**src/rtl/sync_gate_responder.sv**
```systemverilog
`default_nettype none
// ============================================================================
//  Module      : sync_gate_responder
//  Description : Responder side of the Sync/Gate/Done handshake. Runs the
//                sync-wait, gate-wait and gate-timeout counters and returns
//                wait-complete pulses plus the one-hot previous-state vector.
//  Revision    : 1.0  initial release
// ============================================================================
module sync_gate_responder #(
   parameter int WAIT_W    = 8,
   parameter int SYNC_WAIT = 4,
   parameter int GATE_WAIT = 8,
   parameter int TIMEOUT   = 64
) (
   input  logic       clk,
   input  logic       rst,
   input  logic       sync,
   input  logic       gate,
   input  logic       done,
   output logic [4:0] prev_state,
   output logic       wc,
   output logic       wc0,
   output logic       done_ack,
   output logic       busy,
   output logic       err
);

   typedef enum logic [2:0] {
      S_IDLE      = 3'd0,
      S_SYNC_WAIT = 3'd1,
      S_GATE_ON   = 3'd2,
      S_GATE_WAIT = 3'd3,
      S_FINISH    = 3'd4
   } state_t;

   // Counters are loaded with N-1 so that completion happens on the N-th edge.
   localparam logic [WAIT_W-1:0] c_sync_load = WAIT_W'(SYNC_WAIT - 1);
   localparam logic [WAIT_W-1:0] c_gate_load = WAIT_W'(GATE_WAIT - 1);
   localparam logic [WAIT_W-1:0] c_tmo_last  = WAIT_W'(TIMEOUT - 1);

   state_t            r_state;
   logic [WAIT_W-1:0] r_cnt;
   logic [WAIT_W-1:0] r_tmo;

   state_t            w_state_nxt;
   logic [WAIT_W-1:0] w_cnt_nxt;
   logic [WAIT_W-1:0] w_tmo_nxt;
   logic              w_err_nxt;
   logic              w_wc_nxt;
   logic              w_wc0_nxt;
   logic              w_ack_nxt;
   logic              w_restart;
   logic [4:0]        w_state_oh;

   // One-hot view of the current state; registered to form prev_state.
   always_comb begin
      w_state_oh = 5'd1 << r_state;
   end

   // Next-state, counter and flag logic; restart outranks every other exit.
   always_comb begin
      w_state_nxt = r_state;
      w_cnt_nxt   = r_cnt;
      w_tmo_nxt   = r_tmo;
      w_err_nxt   = err;
      w_wc_nxt    = 1'b0;
      w_wc0_nxt   = 1'b0;
      w_ack_nxt   = 1'b0;
      w_restart   = sync && ((r_state == S_SYNC_WAIT) ||
                             (r_state == S_GATE_ON)   ||
                             (r_state == S_GATE_WAIT));

      if (w_restart) begin
         w_state_nxt = S_SYNC_WAIT;
         w_cnt_nxt   = c_sync_load;
         w_err_nxt   = 1'b1;
      end else begin
         case (r_state)
            S_IDLE: begin
               if (sync) begin
                  w_state_nxt = S_SYNC_WAIT;
                  w_cnt_nxt   = c_sync_load;
                  w_err_nxt   = 1'b0;
               end
            end
            S_SYNC_WAIT: begin
               if (r_cnt != '0) begin
                  w_cnt_nxt = r_cnt - 1'b1;
               end else begin
                  w_state_nxt = S_GATE_ON;
                  w_wc_nxt    = 1'b1;
                  w_tmo_nxt   = '0;
               end
            end
            S_GATE_ON: begin
               if (gate) begin
                  w_state_nxt = S_GATE_WAIT;
                  w_cnt_nxt   = c_gate_load;
               end else if (r_tmo >= c_tmo_last) begin
                  w_state_nxt = S_IDLE;
                  w_err_nxt   = 1'b1;
               end else begin
                  w_tmo_nxt = r_tmo + 1'b1;
               end
            end
            S_GATE_WAIT: begin
               // gate is deliberately ignored on the completing edge
               if (r_cnt == '0) begin
                  w_state_nxt = S_FINISH;
                  w_wc0_nxt   = 1'b1;
               end else if (!gate) begin
                  w_state_nxt = S_IDLE;
                  w_err_nxt   = 1'b1;
               end else begin
                  w_cnt_nxt = r_cnt - 1'b1;
               end
            end
            S_FINISH: begin
               if (done) begin
                  w_state_nxt = S_IDLE;
                  w_ack_nxt   = 1'b1;
               end
            end
            default: begin
               w_state_nxt = S_IDLE;
            end
         endcase
      end
   end

   // State, counters and all registered outputs; async reset cancels pulses.
   always_ff @(posedge clk or posedge rst) begin
      if (rst) begin
         r_state    <= S_IDLE;
         r_cnt      <= '0;
         r_tmo      <= '0;
         prev_state <= 5'b00001;
         wc         <= 1'b0;
         wc0        <= 1'b0;
         done_ack   <= 1'b0;
         busy       <= 1'b0;
         err        <= 1'b0;
      end else begin
         r_state    <= w_state_nxt;
         r_cnt      <= w_cnt_nxt;
         r_tmo      <= w_tmo_nxt;
         prev_state <= w_state_oh;
         wc         <= w_wc_nxt;
         wc0        <= w_wc0_nxt;
         done_ack   <= w_ack_nxt;
         busy       <= (w_state_nxt != S_IDLE);
         err        <= w_err_nxt;
      end
   end

endmodule
`default_nettype wire
```
**config.mk**
```make
export PLATFORM = asap7
export DESIGN_NAME = sync_gate_responder
export DESIGN_NICKNAME = d
export VERILOG_FILES = /design/src/rtl/sync_gate_responder.sv
export SDC_FILE = /design/constraint.sdc
export NUM_CORES = 1
export LEC_CHECK = 0
export BUFFER_PORTS_ARGS = -buffer_cell BUFx2_ASAP7_75t_R
export CORE_MARGIN = 1.5
export CORE_UTILIZATION = 25
export CORNER = BC
export DETAILED_ROUTE_END_ITERATION = 8
export SYNTH_ARGS = -nofsm -noshare
export SYNTH_HDL_FRONTEND = slang
export SYNTH_SLANG_ARGS = --single-unit
export TNS_END_PERCENT = 50
```
**constraint.sdc**
```tcl
# times in ps, capacitances in fF
create_clock -name clk -period 200 [get_ports clk]
set_input_delay 40 -clock clk [delete_from_list [all_inputs] [get_ports clk]]
set_output_delay 40 -clock clk [all_outputs]
set_load 5 [all_outputs]
```
### Word-level counts from Yosys, hierarchy flattened

Cells that the tools add are included.
Widths: inputs -> output; s select.

| word-level totals | value |
|---|---|
| output and inout port bits | 10 |
| register bits after elaboration | 29 |
| word-level logic and storage cells | 78 |
| input port bits | 5 |

| operators by class | value |
|---|---|
| reductions and logical operators | 13 |
| mux-type cells | 36 |
| shifts and indexed selects | 1 |
| magnitude comparators | 1 |
| equal/unequal tests | 15 |
| bitwise gates (word level) | 1 |
| add/subtract/negate cells | 2 |

Operator list:

| kind | number |
|---|---|
| $mux 8 | 9 |
| $pmux 8 s4 | 1 |
| $mux 3 | 8 |
| $ne 3x3->1 const B | 6 |
| $pmux 8 s2 | 1 |
| $mux 1 | 15 |
| $pmux 3 s5 | 1 |
| $reduce_and 6->1 | 2 |
| $add 8x1->8 const B | 1 |
| $ge 8x6->1 const B | 1 |
| $logic_not 8->1 | 1 |
| $reduce_bool 8->1 | 1 |
| $sub 8x1->8 const B | 1 |
| $eq 3x2->1 const B | 2 |
| $ne 2x2->1 const B | 3 |
| $ne 3x2->1 const B | 2 |
| $reduce_and 5->1 | 1 |
| $reduce_bool 5->1 | 1 |
| $shl 1x3->5 const A | 1 |
| $reduce_bool 4->1 | 1 |
| $eq 3x1->1 const B | 1 |
| $eq 3x3->1 const B | 1 |
| $logic_not 3->1 | 1 |
| $pmux 1 s3 | 1 |
| other kinds (5) | 6 |

### Logic depth before layout (Yosys ltp)

Gate-level depths: netlist of the first run.

| depth | value |
|---|---|
| depth after elaboration | 6 |
| mapped depth | 8 |
| mapped depth without buffers | 5 |

### Worst setup path after synthesis of the first run

No wires, ideal clock.

| path | value |
|---|---|
| path kind | reg2reg |
| from | register r_cnt[0] |
| to | register r_cnt[1] |
| required time | 185.3 ps |
| setup slack | 0.8 ps |
| period minus slack after synthesis | 199.2 ps |
| arrival | 184.6 ps |
| stages on the path, launching flop included | 8 |
| library setup time | 14.7 ps |
| path buffers | 2 |
| cells stage by stage | DFFASRHQNx1 -> AND4x2 -> NAND2x2 -> AO221x1 -> BUFx6f -> BUFx12f -> NAND2x2 -> OA22x2 |

| between the ends | value |
|---|---|
| word-level cells in the longest chain between the ends | 5 |
| elaborated cells on any way between the ends | 11 |
| classes of those cells | add/sub: 1; eq/ne: 2; mux: 5; reduce/logical: 3 |

Ends and longest elaborated chain:

| what | line | source |
|---|---|---|
| from (decl) | 42 | `logic [WAIT_W-1:0] r_cnt;` |
| from (signal assigned) | 145 | `r_cnt <= w_cnt_nxt;` |
| $sub 8x1->8 | 88, 115 |  |
| $mux 8 | 111 | `end else if (!gate) begin` |
| $mux 8 | 108 | `if (r_cnt == '0) begin` |
| $pmux 8 s4 | 78 | `case (r_state)` |
| $mux 8 | 73 | `if (w_restart) begin` |

Parallel ways exist; a longest one is shown, timed or not. The select of a mux whose other input is x is not followed.
A chain may end at the register's enable or synchronous reset.

### Worst setup path after layout of the first run

| path | value |
|---|---|
| from | register r_tmo[2] |
| to | register r_tmo[2] |

| between the ends | value |
|---|---|
| word-level cells in the longest chain between the ends | 4 |
| elaborated cells on any way between the ends | 7 |
| classes of those cells | add/sub: 1; order compare: 1; eq/ne: 1; mux: 3; reduce/logical: 1 |

Ends and longest elaborated chain:

| what | line | source |
|---|---|---|
| from (decl) | 43 | `logic [WAIT_W-1:0] r_tmo;` |
| from (signal assigned) | 146 | `r_tmo <= w_tmo_nxt;` |
| $add 8x1->8 | 103 | `w_tmo_nxt = r_tmo + 1'b1;` |
| $mux 8 | 99 | `end else if (r_tmo >= c_tmo_last) begin` |
| $mux 8 | 96 | `if (gate) begin` |
| $pmux 8 s2 | 78 |  |

Parallel ways exist; a longest one is shown, timed or not. The select of a mux whose other input is x is not followed.

==> results of run 1 <==
==> repair_timing <==
action | CTS | global route
setup endpoints to repair | 0 | 4
hold buffers | 0 | 0
setup buffers | 0 | 2
==> synthesized netlist by cell type, types with 3 or more instances <==
master	count
NOR2x1	10
AO32x1	9
AND4x1	3
OA21x2	8
OAI21x1	4
AND3x1	7
AOI22x1	3
AO21x1	6
DFFASRHQNx1	29
AND2x2	10
NAND2x1	6
INVx1	30
OR3x1	6
==> state kept, by name (all words and copies together) (netlist names) <==
register,cells
r_tmo,8
wc0,1
wc,1
err,1
done_ack,1
busy,1
r_state,3
r_cnt,8
prev_state,5
==> worst register-to-register path, stage by stage (launching register included) <==
cell         delay, ps
DFFASRHQNx1         46
OR4x2               35
OR3x1               27
AOI21x1             22
NOR2x1              23
BUFx3               19
OAI21x1              8
==> how the worst min path moves through the flow <==
stage          startpoint        to  slack, ps
4_1_cts              sync       err         14
2_1_floorplan        sync       err         35
3_5_place_dp     r_tmo[6]  r_tmo[6]         40
3_3_place_gp     r_tmo[6]  r_tmo[6]         40
6_report             sync       err         14
5_1_grt              sync       err         13
==> power by group through the flow <==
stage	Combinational [W]	Clock (W)	Sequential, W
after floorplan	0.000248	0	0.000259
final	0.000309	0.000133	0.000245
after global placement	0.000301	0	0.000251
after global routing	0.000324	0.000144	0.000247
after detailed placement	0.000301	0	0.000251
after CTS	0.000302	0.000137	0.000246
==> cells by family (layout without fill, tap and decap cells) <==
logic type / count (synthesis) / count (layout) / synth area share (%)
and+or+nand+nor: 53 / 53 / 23.2
AOI/OAI and AO/OA: 36 / 36 / 18.3
buffers and inverters: 35 / 70 / 9.02
other: 1 / 29 / 0.196
DFF: 29 / 29 / 49.3
==> stage by stage <==
| step | utilization (%) | setup WS [ps] | power, W | area [um2] |
|---|---|---|---|---|
| floorplan | - | 0.762 | 0.000506 | 23.5 |
| global placement | 31.7 | 6.99 | 0.000551 | 27.4 |
| detailed placement | 31.7 | 6.14 | 0.000552 | 27.4 |
| CTS | 32.5 | 2.06 | 0.000684 | 28.0 |
| global route | 32.7 | 1.46 | 0.000715 | 28.2 |
| finish | 32.7 | 8.47 | 0.000686 | 28.2 |
==> metal layers <==
metal	global-route usage, %	vias to the layer above	part of all wire, %
M7	0	-	0
M6	0	0	0
M5	1.19	0	3.4
M4	1.49	12	6.6
M3	5.89	57	47
M2	7.35	828	42
M1	-	619	-
==> layout make-up <==
type	instances	area, um2
Fill cell	428	58.1
Clock buffer	7	0.612
Timing Repair Buffer	33	2.74
Tap cell	68	1.98
Sequential cell	29	11.0
Inverter	30	1.31
Multi-Input combinational cell	89	9.26
Tie cell	29	1.27
==> flow_metrics.env, run 1 <==
export IMPL_num_antenna_cells=0
export IMPL_yosysWarnings=1
export IMPL_wl_m3_um=180
export IMPL_synth_top_cell_area_share_pct=49.3
export IMPL_synth_seq_cells=29
export IMPL_io_buffers=14
export IMPL_crit_chain="OR4x2 > OR3x1 > AOI21x1 > NOR2x1 > BUFx3 > OAI21x1"
export IMPL_num_vias=1516
export IMPL_rows=34
export IMPL_clkSinkCount=29
export IMPL_grt_pass1_wl_um=648
export IMPL_cp_arrival_ps=216
export IMPL_grt_pass1_vias=1411
export IMPL_die_y_um=12.4
export IMPL_syn_area_per_cell_um2=0.145
export IMPL_yosysSeqAreaShare_pct=49.3
export IMPL_critPathBufInv=1
export IMPL_setup_worst_path_end="r_tmo[2]"
export IMPL_numCtsBuffers=5
export IMPL_max_freq_mhz=5220
export IMPL_ios=15
export IMPL_wl_per_cell_um=1.33
export IMPL_die_area_um2=155
export IMPL_drtAntennaViolNets=0
export IMPL_grt_ovfl_total=0
export IMPL_power_frac_seq_pct=35.7
export IMPL_clk_pin_slew_ps=19
export IMPL_critPathSlowestCell="DFFASRHQNx1"
export IMPL_cts_root_buf="BUFx2"
export IMPL_core_area_um2=86.3
export IMPL_p_int_w=0.000420
export IMPL_synthCells=154
export IMPL_p_leak_nw=14.5
export IMPL_crit_start="r_tmo[2]"
export IMPL_power_frac_clock_pct=19.4
export IMPL_outcome="completed"
export IMPL_final_hold_viol_count=0
export IMPL_place_inst=276
export IMPL_setup_worst_path_end_class="flop"
export IMPL_swShare_pct=38.8
export IMPL_required_ps=225
export IMPL_synthArstFlopShare_pct=100
export IMPL_p_switching_w=0.000266
export IMPL_critical_path_depth=6
export IMPL_cap_viol_max_count=0
export IMPL_drc=0
export IMPL_max_stage_delay_ps=46
export IMPL_path_delay_family="simple AND/OR/NAND/NOR gates"
export IMPL_track_usage_pct=3.23
export IMPL_cts_tree="done"
export IMPL_layout_common_cells="INVx1 (30), DFFASRHQNx1 (29), TIEHIx1 (29)"
export IMPL_clock_latency_ps=36
export IMPL_peakVddDrop_uv=6130
export IMPL_grt_setup_unrepaired="no"
export IMPL_synth_top_area_cell="DFFASRHQNx1"
export IMPL_layout_cells_non_filler=285
export IMPL_grt_start_max_net_pins=17
export IMPL_finalCriticalPeriod_ps=192
export IMPL_start_util_pct=25.9
export IMPL_m2_length_um=160
export IMPL_nNetsFinal=222
export IMPL_r2r_slack_ps=8
export IMPL_synth_top_cells_by_area="DFFASRHQNx1 (49%), INVx1 (5.9%), AO32x1 (4.7%), AND2x2 (3.9%), NOR2x1 (3.9%)"
export IMPL_drt_first_pass_iters=2
export IMPL_ff2ff_path_depth=6
export IMPL_wirelength_um=380
export IMPL_final_common_cell="INVx1"
export IMPL_relSlewSlack_pct=72.7
export IMPL_cts_buffer_depth=2
export IMPL_hold_ws_ps=14.0
export IMPL_rr_startpoint="r_tmo[2]"
export IMPL_worst_slew_pin_slew_ps=87.3
export IMPL_vias_per_cell=5.32
export IMPL_finalCritPeriodShare_pct=95.8
export IMPL_hold_path_class="in -> reg"
export IMPL_first_iter_violations=37
export IMPL_gp_congestion=0.507
export IMPL_cts_resized=0
export IMPL_place_hpwl_um=296
export IMPL_start_kind="flop"
export IMPL_power_density_nw_per_um2=24400
export IMPL_yosys_most_used_dff="DFFASRHQNx1"
export IMPL_setup_violations=0
export IMPL_die_x_um=12.4
export IMPL_worstSetupPathType="reg -> reg"
export IMPL_wl_m4_um=25
export IMPL_setup_tns_final_ps=0
export IMPL_area_growth_pct=26.3
export IMPL_syn_area_um2=22.3
export IMPL_drive_gt1_share_pct=31.8
export IMPL_cts_htree_levels=2
export IMPL_hold_path_depth=2
export IMPL_timing_rr_end="r_tmo[2]"
export IMPL_share_comb_of_total_power_pct=45.0
export IMPL_clock_skew_ps=2.67
export IMPL_path_max_fanout=6
export IMPL_drv_slew=0
export IMPL_synthDistinctLibCells=31
(Power assumes the default switching activity.)
==> run 2, diff against run 1 <==
RECOVER_POWER = 100   (was default)
==> run 2 against run 1 <==
Non-clock buffer count is the same. Sequential cell count did not move. Register-to-register slack is essentially flat. Critical path depth unchanged. Sequential share of layout area is 0.20 points higher. Utilization shrank 0.17 points. Routed wire length up 0.79%. Largest power group unchanged.
==> flow_metrics.env, run 2 (synthesis gave the netlist of run 1 again) <==
export IMPL_outcome="completed"
export IMPL_place_hpwl_um=296
export IMPL_clock_latency_ps=36
export IMPL_wl_per_cell_um=1.34
export IMPL_numCtsBuffers=5
export IMPL_relSlewSlack_pct=74.2
export IMPL_finalCriticalPeriod_ps=193
export IMPL_cts_root_buf="BUFx2"
export IMPL_track_usage_pct=3.23
export IMPL_worst_slack_ps=6.99
export IMPL_grt_ovfl_total=0
export IMPL_ios=15
export IMPL_setup_violations=0
export IMPL_place_inst=276
export IMPL_die_area_um2=155
export IMPL_multiInputGateArea_um2=9.26
export IMPL_die_y_um=12.4
export IMPL_power_density_nw_per_um2=24400
export IMPL_die_x_um=12.4
export IMPL_first_iter_violations=42
export IMPL_drc=0
export IMPL_critPathSlowestCell="DFFASRHQNx1"
export IMPL_worstSetupPathType="reg -> reg"
export IMPL_drt_first_pass_iters=3
export IMPL_share_comb_of_total_power_pct=44.7
export IMPL_grt_start_max_net_pins=17
export IMPL_clk_pin_slew_ps=19
export IMPL_hold_path_class="in -> reg"
export IMPL_fill_cells=431
export IMPL_layout_common_cells="INVx1 (30), DFFASRHQNx1 (29), TIEHIx1 (29)"
export IMPL_crit_chain="AND4x2 > NAND2x2 > AO221x1 > BUFx2 > OAI21x1 > AO32x1"
export IMPL_io_buffers=14
export IMPL_worst_slew_pin_slew_ps=82.6
export IMPL_max_stage_delay_ps=48
export IMPL_cts_resized=0
export IMPL_num_vias=1540
export IMPL_rows=34
export IMPL_layout_cells_non_filler=285
export IMPL_regArea_um2=11.0
export IMPL_setup_tns_final_ps=0
export IMPL_cap_viol_max_count=0
export IMPL_finalCritPeriodShare_pct=96.5
export IMPL_num_antenna_cells=0
export IMPL_power_frac_clock_pct=19.5
export IMPL_setup_worst_path_end_class="flop"
export IMPL_place_ws_ps=6.14
export IMPL_drv_slew=0
export IMPL_cts_buffer_depth=2
export IMPL_area_growth_pct=25.6
export IMPL_grt_pass1_wl_um=648
export IMPL_p_leak_nw=14.2
export IMPL_gp_congestion=0.507
export IMPL_power_frac_seq_pct=35.8
export IMPL_grt_pass1_vias=1411
export IMPL_drtAntennaViolNets=0
export IMPL_core_area_um2=86.3
export IMPL_nNetsFinal=222
export IMPL_p_switching_w=0.000266
export IMPL_wirelength_um=383
export IMPL_cp_arrival_ps=215
export IMPL_vias_per_cell=5.40
export IMPL_peakVddDrop_uv=6130
export IMPL_drive_gt1_share_pct=31.8
export IMPL_final_hold_viol_count=0
export IMPL_clock_skew_ps=2.67
export IMPL_top_regs="r_cnt x8, r_tmo x8, prev_state x5"
export IMPL_final_common_cell="INVx1"
export IMPL_max_freq_mhz=5180
export IMPL_path_max_fanout=8
export IMPL_start_kind="flop"
export IMPL_swShare_pct=39.0
export IMPL_required_ps=222
export IMPL_cts_tree="done"
export IMPL_grt_setup_unrepaired="no"
export IMPL_hold_ws_ps=14.2
export IMPL_clkSinkCount=29
export IMPL_start_util_pct=25.9
export IMPL_cts_htree_levels=2
export IMPL_cts_hold_buf=0
export IMPL_p_int_w=0.000417
-- run 2: cell types whose count changed in the layout (fill, tap and decap cells not counted) --
cell / delta
BUFx2: +6
BUFx3: -5
BUFx6f: -1
-- run 2: worst max-delay path, delay by kind of cell (launching register included) --
family | cells | cell delay (ps)
flops | 1 | 48
compound gates | 3 | 56
buf+inv | 1 | 27
simple gates | 2 | 48
-- run 2: what timing repair did --
action | in CTS | in global routing
setup buffers | 0 | 2
endpoints found under the setup margin | 0 | 4
hold endpoints to repair | 0 | 0
-- run 2: layout make-up --
| class | instances | area share, % |
|---|---|---|
| sequential | 29 | 39.2 |
| multi-input combinational | 89 | 33.0 |
| timing repair buffer | 33 | 9.26 |
| tap | 68 | 7.08 |
| inverter | 30 | 4.68 |
| tie | 29 | 4.53 |
| clock buffer | 7 | 2.19 |
-- run 2: worst paths after layout --
check,from,to,slack (ps),depth (start not counted)
max in group asynchronous,rst,r_tmo[5],118,3
worst max-delay path,r_cnt[1],r_cnt[4],7,6
min in group asynchronous,rst,wc,18,2
worst min-delay path,sync,err,14,2
worst min register to register,r_tmo[6],r_tmo[6],39,1
worst max register to register,r_cnt[1],r_cnt[4],7,6
-- run 2: power by group through the flow --
stage	registers, W	logic (W)	clock network [W]
after floorplan	0.000259	0.000248	0
after global placement	0.000251	0.000301	0
after detailed placement	0.000251	0.000301	0
after CTS	0.000246	0.000302	0.000137
after global routing	0.000247	0.000321	0.000144
final	0.000245	0.000305	0.000133
-- run 2: metrics by stage --
step / total power (W) / utilization (%) / instance area, um2
CTS: 0.000684 / 32.5 / 28.0
detailed placement: 0.000552 / 31.7 / 27.4
global placement: 0.000551 / 31.7 / 27.4
global route: 0.000711 / 32.5 / 28.0
floorplan: 0.000506 / - / 23.5
finish: 0.000683 / 32.5 / 28.0
-- run 2: routing by layer --
layer | global-route usage (%) | wire length (um)
M2 | 7.35 | 164
M7 | 0 | 0
M3 | 5.89 | 181
M6 | 0 | 0
M4 | 1.49 | 23
M5 | 1.19 | 13
==> run 3, diff against run 2 <==
CORE_ASPECT_RATIO = 1.2   (was default)
==> run 3 against run 2 <==
Non-clock buffer count up 2. Cell area rose by 2.8%. Combinational power rose by 5%. Routed wire length increased by 6.8%. Count of clock-buffer cells in the layout increased by 1. Clock power up 44%. Via count rose by 3.1%. Cell count rose by 3.2%. Utilization is 1.1 points higher. Total power is 11% higher. Global-route usage is 0.12 points higher. Critical endpoint is now r_tmo[1].
==> flow_metrics.env, run 3 (synthesis gave the netlist of run 1 again) <==
export IMPL_layout_common_cells="INVx1 (30), DFFASRHQNx1 (29), TIEHIx1 (29)"
export IMPL_grt_pass1_wl_um=688
export IMPL_peakVddDrop_uv=4410
export IMPL_drtAntennaViolNets=0
export IMPL_num_vias=1588
export IMPL_nNetsFinal=224
export IMPL_cts_buffer_depth=2
export IMPL_place_ws_ps=8.49
export IMPL_start_kind="flop"
export IMPL_cts_resized=0
export IMPL_cts_htree_levels=2
export IMPL_first_iter_violations=49
export IMPL_path_max_fanout=4
export IMPL_cap_viol_max_count=0
export IMPL_finalCriticalPeriod_ps=194
export IMPL_die_y_um=13.3
export IMPL_wirelength_um=409
export IMPL_setup_tns_final_ps=0
export IMPL_required_ps=232
export IMPL_start_util_pct=26.0
export IMPL_timing_rr_end="r_tmo[1]"
export IMPL_grt_ovfl_total=0
export IMPL_num_antenna_cells=0
export IMPL_drt_first_pass_iters=4
export IMPL_clock_latency_ps=37
export IMPL_top_regs="r_cnt x8, r_tmo x8, prev_state x5"
export IMPL_setup_violations=0
export IMPL_drc=0
export IMPL_hold_path_class="in -> reg"
export IMPL_hold_path_startpoint="sync"
export IMPL_rr_startpoint="r_cnt[1]"
export IMPL_place_hpwl_um=307
export IMPL_outcome="completed"
export IMPL_p_leak_nw=15.0
export IMPL_grt_start_max_net_pins=17
export IMPL_grt_setup_unrepaired="no"
export IMPL_wl_per_cell_um=1.39
export IMPL_clock_skew_ps=3.08
export IMPL_drv_slew=0
export IMPL_worst_slack_ps=5.73
export IMPL_finalCritPeriodShare_pct=97.1
export IMPL_power_density_nw_per_um2=26300
export IMPL_clk_pin_slew_ps=22
export IMPL_relSlewSlack_pct=72.1
export IMPL_worstHoldEndpoint="err"
export IMPL_setup_worst_path_end_class="flop"
export IMPL_utilization_pct=33.6
export IMPL_core_area_um2=85.8
export IMPL_hold_path_depth=2
export IMPL_r2r_slack_ps=6
export IMPL_die_x_um=11.6
export IMPL_cts_tree="done"
export IMPL_ios=15
export IMPL_rows=37
export IMPL_grt_pass1_vias=1513
export IMPL_ff2ff_path_depth=6
export IMPL_drive_gt1_share_pct=32.7
export IMPL_worstSetupPathType="reg -> reg"
export IMPL_io_buffers=14
export IMPL_worst_slew_pin_slew_ps=89.4
export IMPL_numCtsBuffers=5
export IMPL_die_area_um2=155
export IMPL_cp_arrival_ps=227
export IMPL_max_freq_mhz=5150
export IMPL_area_growth_pct=29.1
export IMPL_cts_root_buf="BUFx2"
export IMPL_vias_per_cell=5.40
export IMPL_final_common_cell="INVx1"
export IMPL_gp_congestion=0.542
export IMPL_final_hold_viol_count=0
export IMPL_track_usage_pct=3.35
export IMPL_clkSinkCount=29
run 3: how the worst max path moves through the flow:
stage,startpoint,endpoint,slack [ps],cells past startpoint
floorplan,r_cnt[0],r_cnt[1],0.8,7
global route,r_cnt[1],r_tmo[1],3,6
detailed placement,r_cnt[1],r_tmo[4],8,5
CTS,r_cnt[1],r_tmo[1],4,5
global placement,r_cnt[1],r_tmo[1],10,5
finish,r_cnt[1],r_tmo[1],6,6
run 3: final cells by class:
type / instances / area (um2)
tie: 29 / 1.27
clock buffer: 8 / 0.948
multi-input combinational: 89 / 9.26
inverter: 30 / 1.31
tap: 74 / 2.16
fill: 429 / 57.0
sequential: 29 / 11.0
timing repair buffer: 35 / 2.86
run 3: timing repair:
item	4_1_cts	5_1_grt
setup buffers	0	2
setup endpoints to repair	0	4
hold buffers	0	0
run 3: where the power goes:
| part | internal [W] | leakage [nW] | switching [W] | total [W] |
|---|---|---|---|---|
| logic | 0.000146 | 11.1 | 0.000175 | 0.000321 |
| registers | 0.000219 | 3.10 | 0.0000259 | 0.000245 |
| clock network | 0.000112 | 0.750 | 0.0000789 | 0.000191 |
| total | 0.000477 | 15.0 | 0.000279 | 0.000757 |
run 3: stage by stage:
stage               total power [W]  hold slack [ps]  instance area (um2)  std cells
floorplan                  0.000506             35.5                 23.5        182
global placement           0.000565             39.3                 27.8        284
detailed placement         0.000567             39.6                 27.8        284
CTS                        0.000755             12.0                 28.7        292
global route               0.000785             11.1                 28.8        294
finish                     0.000757             13.0                 28.8        294
run 3: critical path: stages (launching register included):
cell and delay, ps:
DFFASRHQNx1 48, AND4x2 34, AND5x2 34, AOI21x1 14, BUFx6f 17, OR3x1 18
AO32x1 22
run 3: routing by layer:
| metal | vias up | GRT usage [%] | routed length, um |
|---|---|---|---|
| M7 | - | 0 | 0 |
| M6 | 0 | 0 | 0 |
| M5 | 0 | 1.42 | 12 |
| M4 | 9 | 1.03 | 24 |
| M3 | 59 | 7.17 | 216 |
| M2 | 896 | 6.66 | 157 |
| M1 | 624 | - | - |
